**src/rtl/ol_walker_if.sv**
```systemverilog
// VRAM read port and ISP parser handshake shared by the OL walker and its neighbours.
interface ol_walker_if;
    logic        ol_vram_rd;
    logic [23:0] ol_vram_addr;
    logic [31:0] ol_vram_din;
    logic        ol_vram_valid;
    logic [31:0] opb_word;
    logic [23:0] poly_addr;
    logic        render_poly;
    logic        poly_drawn;

    modport master (
        output ol_vram_rd, ol_vram_addr, opb_word, poly_addr, render_poly,
        input  ol_vram_din, ol_vram_valid, poly_drawn
    );

    modport slave (
        input  ol_vram_rd, ol_vram_addr, opb_word, poly_addr, render_poly,
        output ol_vram_din, ol_vram_valid, poly_drawn
    );
endinterface

```
**src/rtl/ol_walker.sv**
```systemverilog
// Object List walker: fetches OL words from VRAM, issues primitives to the ISP parser, follows links.
// Define OL_WALKER_STATS_EN to build the per-type strip/array/quad counters.
module ol_walker #(
    parameter int unsigned MAX_ENTRIES = 4096,
    parameter int unsigned CNT_W       = 16
) (
    input  logic             clock,
    input  logic             reset,
    input  logic             start,
    input  logic [23:0]      ol_base,
    input  logic [23:0]      param_base,
    output logic             busy,
    output logic             done,
    output logic             error,
    output logic [CNT_W-1:0] entry_count,
    output logic [CNT_W-1:0] strip_count,
    output logic [CNT_W-1:0] array_count,
    output logic [CNT_W-1:0] quad_count,
    ol_walker_if.master      bus
);

    typedef enum logic [2:0] {
        S_IDLE,
        S_FETCH,
        S_DECODE,
        S_ISSUE,
        S_WAIT_POLY,
        S_FINISH
    } state_t;

    state_t           r_state;
    state_t           w_next;
    logic [23:0]      r_addr;
    logic [23:0]      r_poly_addr;
    logic [31:0]      r_word;
    logic [31:0]      r_opb;
    logic             r_error;
    logic [CNT_W-1:0] r_entry;

    logic             w_rd;
    logic             w_render;
    logic             w_busy;
    logic             w_done;
    logic             w_is_prim;
    logic             w_is_link;
    logic             w_is_rsvd;
    logic             w_max_hit;
    logic [23:0]      w_poly_calc;
    logic             w_unused;

    assign w_is_prim   = !r_word[31] || (r_word[31:30] == 2'b10);
    assign w_is_link   = (r_word[31:29] == 3'b111);
    assign w_is_rsvd   = (r_word[31:29] == 3'b110);
    assign w_max_hit   = (r_entry == CNT_W'(MAX_ENTRIES));
    assign w_poly_calc = param_base + {1'b0, r_word[20:0], 2'b00};
    assign w_unused    = ^ol_base[1:0];

    always_ff @(posedge clock or posedge reset) begin
        if (reset) r_state <= S_IDLE;
        else       r_state <= w_next;
    end

    always_comb begin
        w_next   = r_state;
        w_rd     = 1'b0;
        w_render = 1'b0;
        w_busy   = 1'b0;
        w_done   = 1'b0;
        case (r_state)
            S_IDLE: begin
                if (start) w_next = S_FETCH;
            end
            S_FETCH: begin
                w_rd   = 1'b1;
                w_busy = 1'b1;
                if (bus.ol_vram_valid) w_next = S_DECODE;
            end
            S_DECODE: begin
                w_busy = 1'b1;
                if (w_is_prim)      w_next = S_ISSUE;
                else if (w_is_link) w_next = r_word[28] ? S_FINISH : S_FETCH;
                else                w_next = S_FINISH;
            end
            S_ISSUE: begin
                w_busy   = 1'b1;
                w_render = 1'b1;
                w_next   = S_WAIT_POLY;
            end
            S_WAIT_POLY: begin
                w_busy = 1'b1;
                if (bus.poly_drawn) w_next = w_max_hit ? S_FINISH : S_FETCH;
            end
            S_FINISH: begin
                w_done = 1'b1;
                w_next = S_IDLE;
            end
            default: w_next = S_IDLE;
        endcase
    end

    // opb_word/poly_addr only reload on a primitive decode, so they hold through the poly_drawn wait
    always_ff @(posedge clock or posedge reset) begin
        if (reset) begin
            r_addr      <= '0;
            r_poly_addr <= '0;
            r_word      <= '0;
            r_opb       <= '0;
            r_error     <= 1'b0;
            r_entry     <= '0;
        end else begin
            case (r_state)
                S_IDLE: begin
                    if (start) begin
                        r_addr  <= {ol_base[23:2], 2'b00};
                        r_entry <= '0;
                        r_error <= 1'b0;
                    end
                end
                S_FETCH: begin
                    if (bus.ol_vram_valid) r_word <= bus.ol_vram_din;
                end
                S_DECODE: begin
                    if (w_is_prim) begin
                        r_poly_addr <= w_poly_calc;
                        r_opb       <= r_word;
                    end else if (w_is_link && !r_word[28]) begin
                        r_addr <= {r_word[23:2], 2'b00};
                    end else if (w_is_rsvd) begin
                        r_error <= 1'b1;
                    end
                end
                S_ISSUE: begin
                    if (r_entry != '1) r_entry <= r_entry + 1'b1;
                end
                S_WAIT_POLY: begin
                    if (bus.poly_drawn) begin
                        r_addr <= r_addr + 24'd4;
                        if (w_max_hit) r_error <= 1'b1;
                    end
                end
                default: ;
            endcase
        end
    end

`ifdef OL_WALKER_STATS_EN
    logic [CNT_W-1:0] r_strip;
    logic [CNT_W-1:0] r_array;
    logic [CNT_W-1:0] r_quad;

    always_ff @(posedge clock or posedge reset) begin
        if (reset) begin
            r_strip <= '0;
            r_array <= '0;
            r_quad  <= '0;
        end else if (r_state == S_IDLE && start) begin
            r_strip <= '0;
            r_array <= '0;
            r_quad  <= '0;
        end else if (r_state == S_ISSUE) begin
            if (!r_opb[31]) begin
                if (r_strip != '1) r_strip <= r_strip + 1'b1;
            end else if (!r_opb[29]) begin
                if (r_array != '1) r_array <= r_array + 1'b1;
            end else begin
                if (r_quad != '1) r_quad <= r_quad + 1'b1;
            end
        end
    end

    assign strip_count = r_strip;
    assign array_count = r_array;
    assign quad_count  = r_quad;
`else
    assign strip_count = '0;
    assign array_count = '0;
    assign quad_count  = '0;
`endif

    assign busy             = w_busy;
    assign done             = w_done;
    assign error            = r_error;
    assign entry_count      = r_entry;
    assign bus.ol_vram_rd   = w_rd;
    assign bus.ol_vram_addr = r_addr;
    assign bus.opb_word     = r_opb;
    assign bus.poly_addr    = r_poly_addr;
    assign bus.render_poly  = w_render;

endmodule
```
**src/flat_wrapper.sv**
```systemverilog
// flat-port wrapper written by rule: the top's interface ports become plain ports
module ol_walker_flat 
#(
    parameter int unsigned MAX_ENTRIES = 4096,
    parameter int unsigned CNT_W       = 16
)
  (clock, reset, start, ol_base, param_base, busy, done, error, entry_count, strip_count, array_count, quad_count, bus_ol_vram_rd, bus_ol_vram_addr, bus_opb_word, bus_poly_addr, bus_render_poly, bus_ol_vram_din, bus_ol_vram_valid, bus_poly_drawn);
  ol_walker_if bus_i ();
  input  logic clock;
  input  logic reset;
  input  logic start;
  input  logic [23:0] ol_base;
  input  logic [23:0] param_base;
  output logic busy;
  output logic done;
  output logic error;
  output logic [CNT_W-1:0] entry_count;
  output logic [CNT_W-1:0] strip_count;
  output logic [CNT_W-1:0] array_count;
  output logic [CNT_W-1:0] quad_count;
  output wire logic [$bits(bus_i.ol_vram_rd)-1:0] bus_ol_vram_rd;
  output wire logic [$bits(bus_i.ol_vram_addr)-1:0] bus_ol_vram_addr;
  output wire logic [$bits(bus_i.opb_word)-1:0] bus_opb_word;
  output wire logic [$bits(bus_i.poly_addr)-1:0] bus_poly_addr;
  output wire logic [$bits(bus_i.render_poly)-1:0] bus_render_poly;
  input wire logic [$bits(bus_i.ol_vram_din)-1:0] bus_ol_vram_din;
  input wire logic [$bits(bus_i.ol_vram_valid)-1:0] bus_ol_vram_valid;
  input wire logic [$bits(bus_i.poly_drawn)-1:0] bus_poly_drawn;
  assign bus_ol_vram_rd = bus_i.ol_vram_rd;
  assign bus_ol_vram_addr = bus_i.ol_vram_addr;
  assign bus_opb_word = bus_i.opb_word;
  assign bus_poly_addr = bus_i.poly_addr;
  assign bus_render_poly = bus_i.render_poly;
  assign bus_i.ol_vram_din = bus_ol_vram_din;
  assign bus_i.ol_vram_valid = bus_ol_vram_valid;
  assign bus_i.poly_drawn = bus_poly_drawn;
  ol_walker #(.MAX_ENTRIES(MAX_ENTRIES), .CNT_W(CNT_W)) u_core (.clock(clock), .reset(reset), .start(start), .ol_base(ol_base), .param_base(param_base), .busy(busy), .done(done), .error(error), .entry_count(entry_count), .strip_count(strip_count), .array_count(array_count), .quad_count(quad_count), .bus(bus_i));
endmodule
```
**config.mk**
```make
export PLATFORM = ihp-sg13g2
export DESIGN_NAME = ol_walker_flat
export DESIGN_NICKNAME = d
export VERILOG_FILES = /design/src/rtl/ol_walker_if.sv /design/src/rtl/ol_walker.sv /design/src/flat_wrapper.sv
export SDC_FILE = /design/constraint.sdc
export NUM_CORES = 1
export LEC_CHECK = 0
export ABC_AREA = 0
export BUFFER_PORTS_ARGS = -buffer_cell sg13g2_buf_1
export CAP_MARGIN = 20
export CORE_MARGIN = 25
export CORE_UTILIZATION = 54
export CTS_CLUSTER_DIAMETER = 30
export DETAILED_ROUTE_END_ITERATION = 6
export GPL_TIMING_DRIVEN = 0
export PLACE_DENSITY = 0.81
export SLEW_MARGIN = 20
export SYNTH_ARGS = -nofsm -noshare
export SYNTH_HDL_FRONTEND = slang
export SYNTH_SLANG_ARGS = --single-unit
```
**constraint.sdc**
```tcl
create_clock -name clock -period 3.65 [get_ports clock]
set_clock_uncertainty 0.2 [all_clocks]
set_input_delay 0.365 -clock clock [delete_from_list [all_inputs] [get_ports clock]]
set_output_delay 0.365 -clock clock [all_outputs]
set_load 0.01 [all_outputs]
```
==> results.toml, run 1 <==
[yosys]
synth_compound_area_share_pct = 15.00
ys_warn_count = 1
synthMuxAreaShare_pct = 7.779
yosysTopAreaCell = "dfrbpq_1"
synth_cells = 829
yosys_most_used_dff = "dfrbpq_1"
synth-xor-area-share_pct = 4.367
synth_comb_area_leader = "simple AND/OR/NAND/NOR gates"
synth_cell_types = 32
synth-seq-cells = 130
postSynthAreaPerCell_um2 = 16.04
yosys.area_share.simple_pct = 16.53
syn_area_mm2 = 0.01330
synthTopCellsByArea = "dfrbpq_1 48%, o21ai_1 8.8%, mux2_1 7.8%, buf_1 5.7%, nand2_1 4.2%"
yosysTopAreaCellShare_pct = 47.90
ys_seq_area_share_pct = 47.90

[sta]
slew_headroom_pct = 88.15
timing.fmax_mhz = 370.7
rsz0062_at_grt = "no"
holdWs_ns = 0.03656
setup_viol = 0
tns_ns = 0
period_needed_ns = 2.698
period_share_pct = 73.91
hold_violations = 0
fanout_violations = 1
worst_slew_pin_slew_ns = 0.2972
slew_violations = 0

[route]
drcViolationCount = 0
drt_iter0_drc = 559
viasPerCell = 6.059
wire_per_inst_um = 30.14
wl_metal2_um = 18670
route.metal4.wl_um = 1761
routed_wirelength_um = 35990
num_vias = 7234
metal3WireLength_um = 15550
drtAntennaViolNets = 0
dr.pass1.iters = 5

[power_and_ir_drop]
powerDensity_mw_per_mm2 = 411.4
p_leak_nw = 551.9
total_power_w = 0.007162
ir_drop_mv = 13.72

[layout]
fin_util_pct = 72.00
final_common_cell = "buf_1"
layout_common_cells = "334 x buf_1, 130 x dfrbpq_1, 129 x o21ai_1"
n_antenna_cell = 0
postLayoutCellArea_mm2 = 0.01741
drive_above_1_share_pct = 5.528
syn2layout_area_growth_pct = 30.92
final_net_count = 1279

[critical_path]
worst-r2r-setup-slack_ns = 0.95
end_kind = "flop"
worstPathMaxFanout = 8
worstSetupPathType = "reg2reg"
critical_path.reg2reg.endpoint = "u_core.entry_count[3]"
worstRegToRegCells = 16
cp-endpoint = "u_core.entry_count[3]"
cp-startpoint = "u_core.entry_count[1]"
required_ns = 3.68
cp-start-kind = "flop"
r2r_start = "u_core.entry_count[1]"
critPathArrivalTime_ns = 2.73

[flow_run]
drv_cap = 0

[floorplanning]
ios = 234
rows = 41
die_area_mm2 = 0.04281
core_mm2 = 0.02418
start_util_pct = 54.99
die_y_um = 206.9
die_w_um = 206.9
n_tap_cell = 0

[global_route]
gr-total-overflow = 0
antenna_found_initial = 0
grtUsageTotal_pct = 11.16
grt_max_degree = 17
grt_pass1_vias = 7055
grt_pass1_wl_um = 53030

[clocking]
cts_hold_buf = 34
clockRootBuffer = "buf_8"
clock_sinks = 130
cts_tree = "built"
clockBufferDepth = 3
cts_setup_buffers = 0
cts_resized = 0
cts_made_buffers = 49
h-tree-depth = 5
clk_latency_ns = 0.37
clk_pin_slew_ns = 0.03

[place]
portBuffers = 175
place_area_mm2 = 0.01532
place_hpwl_um = 27520
gp_congestion = 0.5573

[outcome]
violations = "fanout limit"
status = "finished, violations left"

[hold_path]
hold_path_class = "in2reg"
critical path: stages (launching register included):
cell	delay (ns)
dfrbpq_1	0.19
buf_8	0.09
and4_1	0.16
buf_8	0.08
and3_1	0.14
buf_8	0.09
nand3_1	0.18
nor4_2	0.32
nand4_1	0.17
nand3_1	0.07
a21o_2	0.12
buf_8	0.07
buf_1	0.21
buf_8	0.14
buf_1	0.17
nand2_1	0.11
o21ai_1	0.06
layout make-up:
cell class	instances	area, um2
plain buffers	116	950.7
clock buffers	49	1504
clock inverters	2	10.89
fillers	1108	6770
inverters	30	163.3
multi-input cells	552	5806
flip-flops and latches	130	6369
tie cells	50	362.9
repair buffers	265	2241
sequential cells by signal, summed over array words and instances, names as in the netlist:
| name | flops |
|---|---|
| u_core.bus.ol_vram_addr | 22 |
| u_core.bus.opb_word | 32 |
| u_core.bus.poly_addr | 24 |
| u_core.entry_count | 16 |
| u_core.error | 1 |
| u_core.r_state | 3 |
| u_core.r_word | 32 |
cell families (layout without fill, tap and decap cells):
group | count (synthesis) | in the layout
buf+inv | 146 | 462
flops | 130 | 130
compound gates | 200 | 200
other cells | 1 | 50
simple gates | 255 | 255
xor+xnor | 40 | 40
mux | 57 | 57
worst min-delay path by stage:
stage,from,end,slack (ns),cells after the start
global route,ol_base[6],u_core.bus.ol_vram_addr[6],0.02,3
finish,ol_base[2],u_core.bus.ol_vram_addr[2],0.04,3
detailed placement,u_core.bus.poly_addr[3],u_core.bus.poly_addr[3],0.07,2
global placement,u_core.bus.poly_addr[7],u_core.bus.poly_addr[7],0.07,2
floorplan,u_core.bus.poly_addr[8],u_core.bus.poly_addr[8],0.09,2
CTS,bus_ol_vram_din[13],u_core.r_word[13],0.008,2
report_power, final:
part / switching, W / total [W] / internal [W]
Combinational: 0.00132 / 0.00227 / 0.000957
Sequential: 0.000252 / 0.00306 / 0.00280
Clock: 0.000533 / 0.00183 / 0.00130
cell usage after synthesis, drive strengths merged, types with 15 or more instances:
master  number
nand3       26
mux2        57
o21ai      129
inv         30
a221oi      24
nor3        33
nor2        49
nand2       77
xnor2       29
nor2b       15
a21oi       30
dfrbpq     130
buf        116
per-stage QoR:
| stage | cells | setup WS (ns) |
|---|---|---|
| 3_3_place_gp | 1053 | -0.2234 |
| 2_1_floorplan | 878 | 0.6548 |
| 5_1_grt | 1194 | 0.7410 |
| 4_1_cts | 1193 | 0.9767 |
| 6_report | 1194 | 0.9522 |
| 3_5_place_dp | 1108 | 1.005 |
metal layers:
layer / part of all wire [%] / track usage [%]
Metal2: 52 / 28.62
Metal3: 43 / 17.07
Metal5: 0 / 0
Metal4: 4.9 / 0.2394
Power figures use the tool's default switching activity.
==> run 2: changes to the inputs <==
Clock period 3.65 ns to 2.55 ns, I/O delays scaled along.
==> results.toml, run 2 (synthesis results as in run 1) <==
[outcome]
status = "finished, violations left"
violations = "fanout limit"

[route]
drtAntennaViolNets = 0
viasPerCell = 6.037
metal3WireLength_um = 15790
routed_wirelength_um = 37700
wire_per_inst_um = 30.73
drcViolationCount = 0
route.metal4.wl_um = 2045
drt_iter0_drc = 590
wl_metal2_um = 19840
num_vias = 7408
dr.pass1.iters = 4
top_layer_used = "Metal5"

[power_and_ir_drop]
ir_drop_mv = 5.140
power_switching_w = 0.003060
p_int_w = 0.007296
clockPowerShare_pct = 25.4
total_power_w = 0.01036
pwr-share-comb_pct = 32.3
p_leak_nw = 533.4
switching_share_pct = 29.54
pwr-share-seq_pct = 42.3
powerDensity_mw_per_mm2 = 577.4

[critical_path]
worstPathMaxFanout = 8
cp_top_family = "simple AND/OR/NAND/NOR gates"
cp_num_buf_inv = 2
worstSetupPathType = "reg2reg"
required_ns = 2.60
cp-start-kind = "flop"
critPathArrivalTime_ns = 2.48
critPathMaxStageDelay_ns = 0.38
worst-r2r-setup-slack_ns = 0.12
crit_path_top_delay_cell = "dlygate4sd3_1"
end_kind = "flop"
crit_chain = "buf_1, xor2_1, o21ai_1, nor3_1, nand3_1, a21o_1, a21oi_1, nor3_2, or2_1, a22oi_1, nand3b_1, dlygate4sd3_1"

[hold_path]
hold_path_class = "in2reg"

[global_route]
grt_pass1_wl_um = 55170
gr-total-overflow = 0
antenna_found_initial = 0
grt_pass1_vias = 7226
grt_max_degree = 17
grtUsageTotal_pct = 11.60

[clocking]
cts_tree = "built"
h-tree-depth = 5
cts_made_buffers = 49
clockBufferDepth = 3
clock_sinks = 130
clk_pin_slew_ns = 0.02
clk_latency_ns = 0.37
clockRootBuffer = "buf_8"

[layout]
final_common_cell = "buf_1"
postLayoutCellArea_mm2 = 0.01794
layout_common_cells = "335 x buf_1, 130 x dfrbpq_1, 129 x o21ai_1"
syn2layout_area_growth_pct = 34.91
final_net_count = 1312
fillers = 1056
n_antenna_cell = 0
drive_above_1_share_pct = 5.786

[sta]
worst_slew_pin_slew_ns = 0.2814
period_needed_ns = 2.433
rsz0062_at_grt = "yes"
setup_viol = 0
timing.fmax_mhz = 411.1
slew_violations = 0
fanout_violations = 1
period_share_pct = 95.40
slew_headroom_pct = 88.78
tns_ns = 0
hold_violations = 0

[place]
portBuffers = 175
gp_congestion = 0.5534
place_area_mm2 = 0.01532
place_hpwl_um = 27560

[floorplanning]
ios = 234
die_w_um = 206.9
die_y_um = 206.9
start_util_pct = 54.99
rows = 41
core_mm2 = 0.02418
n_tap_cell = 0
die_area_mm2 = 0.04281

[flow_run]
drv_cap = 0
[run 2: cell types whose count changed in the layout (fill, tap and decap cells not counted)]
| cell | before | now |
|---|---|---|
| inv_1 | 32 | 31 |
| a21oi_1 | 30 | 29 |
| inv_2 | 0 | 1 |
| buf_2 | 6 | 8 |
| buf_1 | 334 | 335 |
| nor3_2 | 2 | 3 |
| dlygate4sd3_1 | 35 | 65 |
| a21oi_2 | 0 | 1 |
| nor3_1 | 31 | 30 |
[run 2: repair_timing]
| action | 4_1_cts | 5_1_grt |
|---|---|---|
| pin swaps | 1 | 2 |
| setup buffers | 1 | 2 |
| hold buffers | 65 | 0 |
| endpoints found under the setup margin | 8 | 9 |
| gates resized for setup | 1 | 3 |
| endpoints found under the hold margin | 64 | 0 |
[run 2: power groups by stage]
stage | combinational, W | clock (W) | sequential (W)
5_1_grt | 0.00367 | 0.00274 | 0.00445
3_5_place_dp | 0.00319 | 0 | 0.00438
3_3_place_gp | 0.00301 | 0 | 0.00436
6_report | 0.00334 | 0.00263 | 0.00438
4_1_cts | 0.00329 | 0.00263 | 0.00437
2_1_floorplan | 0.00199 | 0 | 0.00443
[run 2: worst min-delay path: stages]
cell,delay [ns]
buf_1,0.06
a221oi_1,0.08
o21ai_1,0.11
[run 2: metrics by stage]
stage          util, %  std cells  worst slack (ns)  hold WS (ns)
2_1_floorplan        -        878            0.5027       0.08717
3_3_place_gp     61.73       1053            0.2295       0.06822
3_5_place_dp     63.38       1108           -0.1339       0.07363
4_1_cts          74.07       1225           0.05990      0.002431
5_1_grt          74.19       1227         -0.007588       0.02081
6_report         74.19       1227            0.1174       0.01614
[run 2: cell type report]
cell class	instances	area, um2	area share (%)
clock buffer	49	1504	8.386
timing repair buffer	298	2756	15.37
sequential	130	6369	35.50
tie	50	362.9	2.023
inverter	30	165.1	0.9205
multi-input combinational	552	5819	32.44
buffer	116	950.7	5.300
clock inverter	2	10.89	0.06069
[run 2: final timing paths]
kind,start,to,depth (start not counted)
max,u_core.r_word[9],u_core.bus.poly_addr[23],12
min reg2reg,u_core.bus.poly_addr[6],u_core.bus.poly_addr[6],2
min,ol_base[10],u_core.bus.ol_vram_addr[10],3
min in group asynchronous,reset,u_core.r_word[18],4
max reg2reg,u_core.r_word[9],u_core.bus.poly_addr[23],12
max in group asynchronous,reset,u_core.bus.opb_word[9],6
[run 2: routing by layer]
layer   vias to the layer above  global-route usage (%)
Metal5                        -                       0
Metal2                     3433                   30.11
Metal1                     3662                       -
Metal3                      309                   17.36
Metal4                        4                  0.3851
==> run 3: changes to the inputs <==
Settings changed: ABC_AREA 0 to 1, BUFFER_PORTS_ARGS -buffer_cell sg13g2_buf_1 to -buffer_cell sg13g2_buf_4, CORE_UTILIZATION 54 to 53, PLACE_DENSITY 0.81 to unset, PLACE_DENSITY_LB_ADDON set to 0.15.
==> results.toml, run 3 <==
[route]
wl_metal2_um = 19580
wire_per_inst_um = 28.79
drtAntennaViolNets = 0
num_vias = 7279
routed_wirelength_um = 37720
dr.pass1.iters = 4
viasPerCell = 5.556
drcViolationCount = 0
drt_iter0_drc = 477
metal3WireLength_um = 16680
route.metal4.wl_um = 1310

[critical_path]
critPathMaxStageDelay_ns = 0.20
required_ns = 2.61
critPathArrivalTime_ns = 2.65
end_kind = "flop"
crit_path_top_delay_cell = "dfrbpq_2"
cp_top_family = "simple AND/OR/NAND/NOR gates"
worstSetupPathType = "reg2reg"
cp_num_buf_inv = 16
cp_common_cell = "inv_2"
worstPathMaxFanout = 6
cp-start-kind = "flop"

[power_and_ir_drop]
clockPowerShare_pct = 24.4
power_switching_w = 0.003214
pwr-share-seq_pct = 40.7
p_int_w = 0.007624
switching_share_pct = 29.65
p_leak_nw = 444.6
ir_drop_mv = 7.147
powerDensity_mw_per_mm2 = 568.3
pwr-share-comb_pct = 34.9

[yosys]
synth_cell_types = 29
syn_area_mm2 = 0.01262
synth_cells = 859
ys_seq_area_share_pct = 50.46
synthTopCellsByArea = "dfrbpq_1 50%, nand2_1 8.3%, a21oi_1 4.9%, inv_1 4.7%, buf_1 4.6%"
yosysTopAreaCell = "dfrbpq_1"
postSynthAreaPerCell_um2 = 14.69
synth-seq-cells = 130
yosysTopAreaCellShare_pct = 50.46
yosys.cell_count.top_type = "nand2_1"
yosys_most_used_dff = "dfrbpq_1"
ys_warn_count = 1
synthTopCellsByCount = "144 x nand2_1, 130 x dfrbpq_1, 108 x inv_1, 80 x buf_1, 68 x a21oi_1"

[floorplanning]
rows = 40
ios = 234
start_util_pct = 54.34
die_w_um = 204.3
die_y_um = 204.3
core_mm2 = 0.02322
die_area_mm2 = 0.04174
n_tap_cell = 0

[global_route]
grtUsageTotal_pct = 11.68
grt_max_degree = 17
grt_pass1_wl_um = 54520
gr-total-overflow = 0
grt_pass1_vias = 7235
antenna_found_initial = 0

[flow_run]
drv_cap = 0

[clocking]
cts_tree = "built"
clk_pin_slew_ns = 0.02
cts_made_buffers = 49
h-tree-depth = 5
clockRootBuffer = "buf_8"
clock_sinks = 130
clockBufferDepth = 3
clk_latency_ns = 0.37

[place]
place_hpwl_um = 27690
portBuffers = 181
place_inst = 1143
gp_congestion = 0.5825

[sta]
fin_ws_ns = -0.04415
slew_headroom_pct = 87.63
fanout_violations = 1
period_share_pct = 101.7
hold_violations = 0
rsz0062_at_grt = "yes"
slew_violations = 0
tns_ns = -0.1486
setup_viol = 8
timing.fmax_mhz = 385.5
worst_slew_pin_slew_ns = 0.3101
period_needed_ns = 2.594

[layout]
final_net_count = 1395
final_common_cell = "buf_1"
multi_input_area_mm2 = 0.004939
drive_above_1_share_pct = 24.43
stdcell_count = 1310
fillers = 885
n_antenna_cell = 0
layout_common_cells = "183 x buf_1, 181 x buf_4, 130 x nand2_1"
final-seq-area_mm2 = 0.006378
syn2layout_area_growth_pct = 51.12

[outcome]
status = "finished, violations left"
violations = "fanout limit, setup timing"

[hold_path]
hold_path_class = "in2reg"
[run 3: cell count changes in the layout (fill, tap and decap cells not counted), sizes merged, moves of 11 or more]
cell,before,now
nor3,33,5
nor2b,15,2
buf,398,420
nand2b,7,20
a22oi,8,31
nor2,49,89
mux2,57,22
inv,32,129
nand2,77,154
xnor2,29,11
a21oi,30,69
and2,13,2
o21ai,129,44
[run 3: kinds of logic after synthesis]
family | after synthesis | synth area share, %
xor+xnor | 16 | 1.840
compound gates | 164 | 13.10
simple gates | 317 | 20.56
mux | 22 | 3.163
other cells | 1 | 0.05751
buf+inv | 209 | 10.81
flops | 130 | 50.46
[run 3: final cells by class]
| cell class | instances | area share (%) |
|---|---|---|
| Clock inverter | 2 | 0.05708 |
| Buffer | 81 | 3.282 |
| Multi-Input combinational cell | 519 | 25.89 |
| Tie cell | 50 | 1.903 |
| Clock buffer | 49 | 7.886 |
| Timing Repair Buffer | 352 | 23.63 |
| Sequential cell | 130 | 33.44 |
| Inverter | 127 | 3.910 |
[run 3: worst paths after layout]
path,slack [ns],endpoint,cells past startpoint,from
min reg2reg,0.09,u_core.bus.opb_word[9],2,u_core.bus.opb_word[9]
min,0.03,u_core.bus.poly_addr[4],5,param_base[3]
max reg2reg,-0.04,u_core.entry_count[2],33,u_core.entry_count[0]
max,-0.04,u_core.entry_count[2],33,u_core.entry_count[0]
min in group asynchronous,0.16,u_core.bus.poly_addr[8],3,reset
max in group asynchronous,1.43,u_core.r_word[0],5,reset
[run 3: per-stage QoR]
step / setup slack, ns / util (%) / total power (W) / hold WS (ns) / cell area (um2)
global placement: 0.07419 / 67.20 / 0.007601 / 0.07624 / 15610
global route: -0.1995 / 82.13 / 0.01136 / 0.03764 / 19070
floorplan: 0.3117 / - / 0.006148 / 0.08692 / 12980
CTS: 0.01297 / 80.27 / 0.01058 / 0.01690 / 18640
detailed placement: -0.3243 / 68.88 / 0.007806 / 0.08421 / 16000
finish: -0.04415 / 82.13 / 0.01084 / 0.02679 / 19070
[run 3: worst reg2reg max path: cells and delay by family (launching register included)]
family          cells  stage delay, ns
simple gates       15            1.08
compound gates      2            0.20
buf+inv            16            0.80
flops               1            0.20
[run 3: repair_timing]
item,in CTS,in global routing
resized for setup,11,25
setup endpoints to repair,17,23
setup buffers,11,47
pin swaps,4,34
hold endpoints to repair,64,0
hold buffers,62,0
[run 3: layer usage]
metal   track usage (%)  vias up  share of wire [%]
Metal5          0.09161        -               0.37
Metal4          0.01052        8                3.5
Metal3            18.50      213                 44
Metal2            29.27     3356                 52
Metal1                -     3702                  -
[run 3: power groups by stage]
stage          logic [W]  registers (W)  clock network [W]
5_1_grt          0.00413        0.00447            0.00275
3_5_place_dp     0.00340        0.00441                  0
3_3_place_gp     0.00320        0.00440                  0
2_1_floorplan    0.00174        0.00440                  0
6_report         0.00379        0.00441            0.00264
4_1_cts          0.00355        0.00439            0.00263
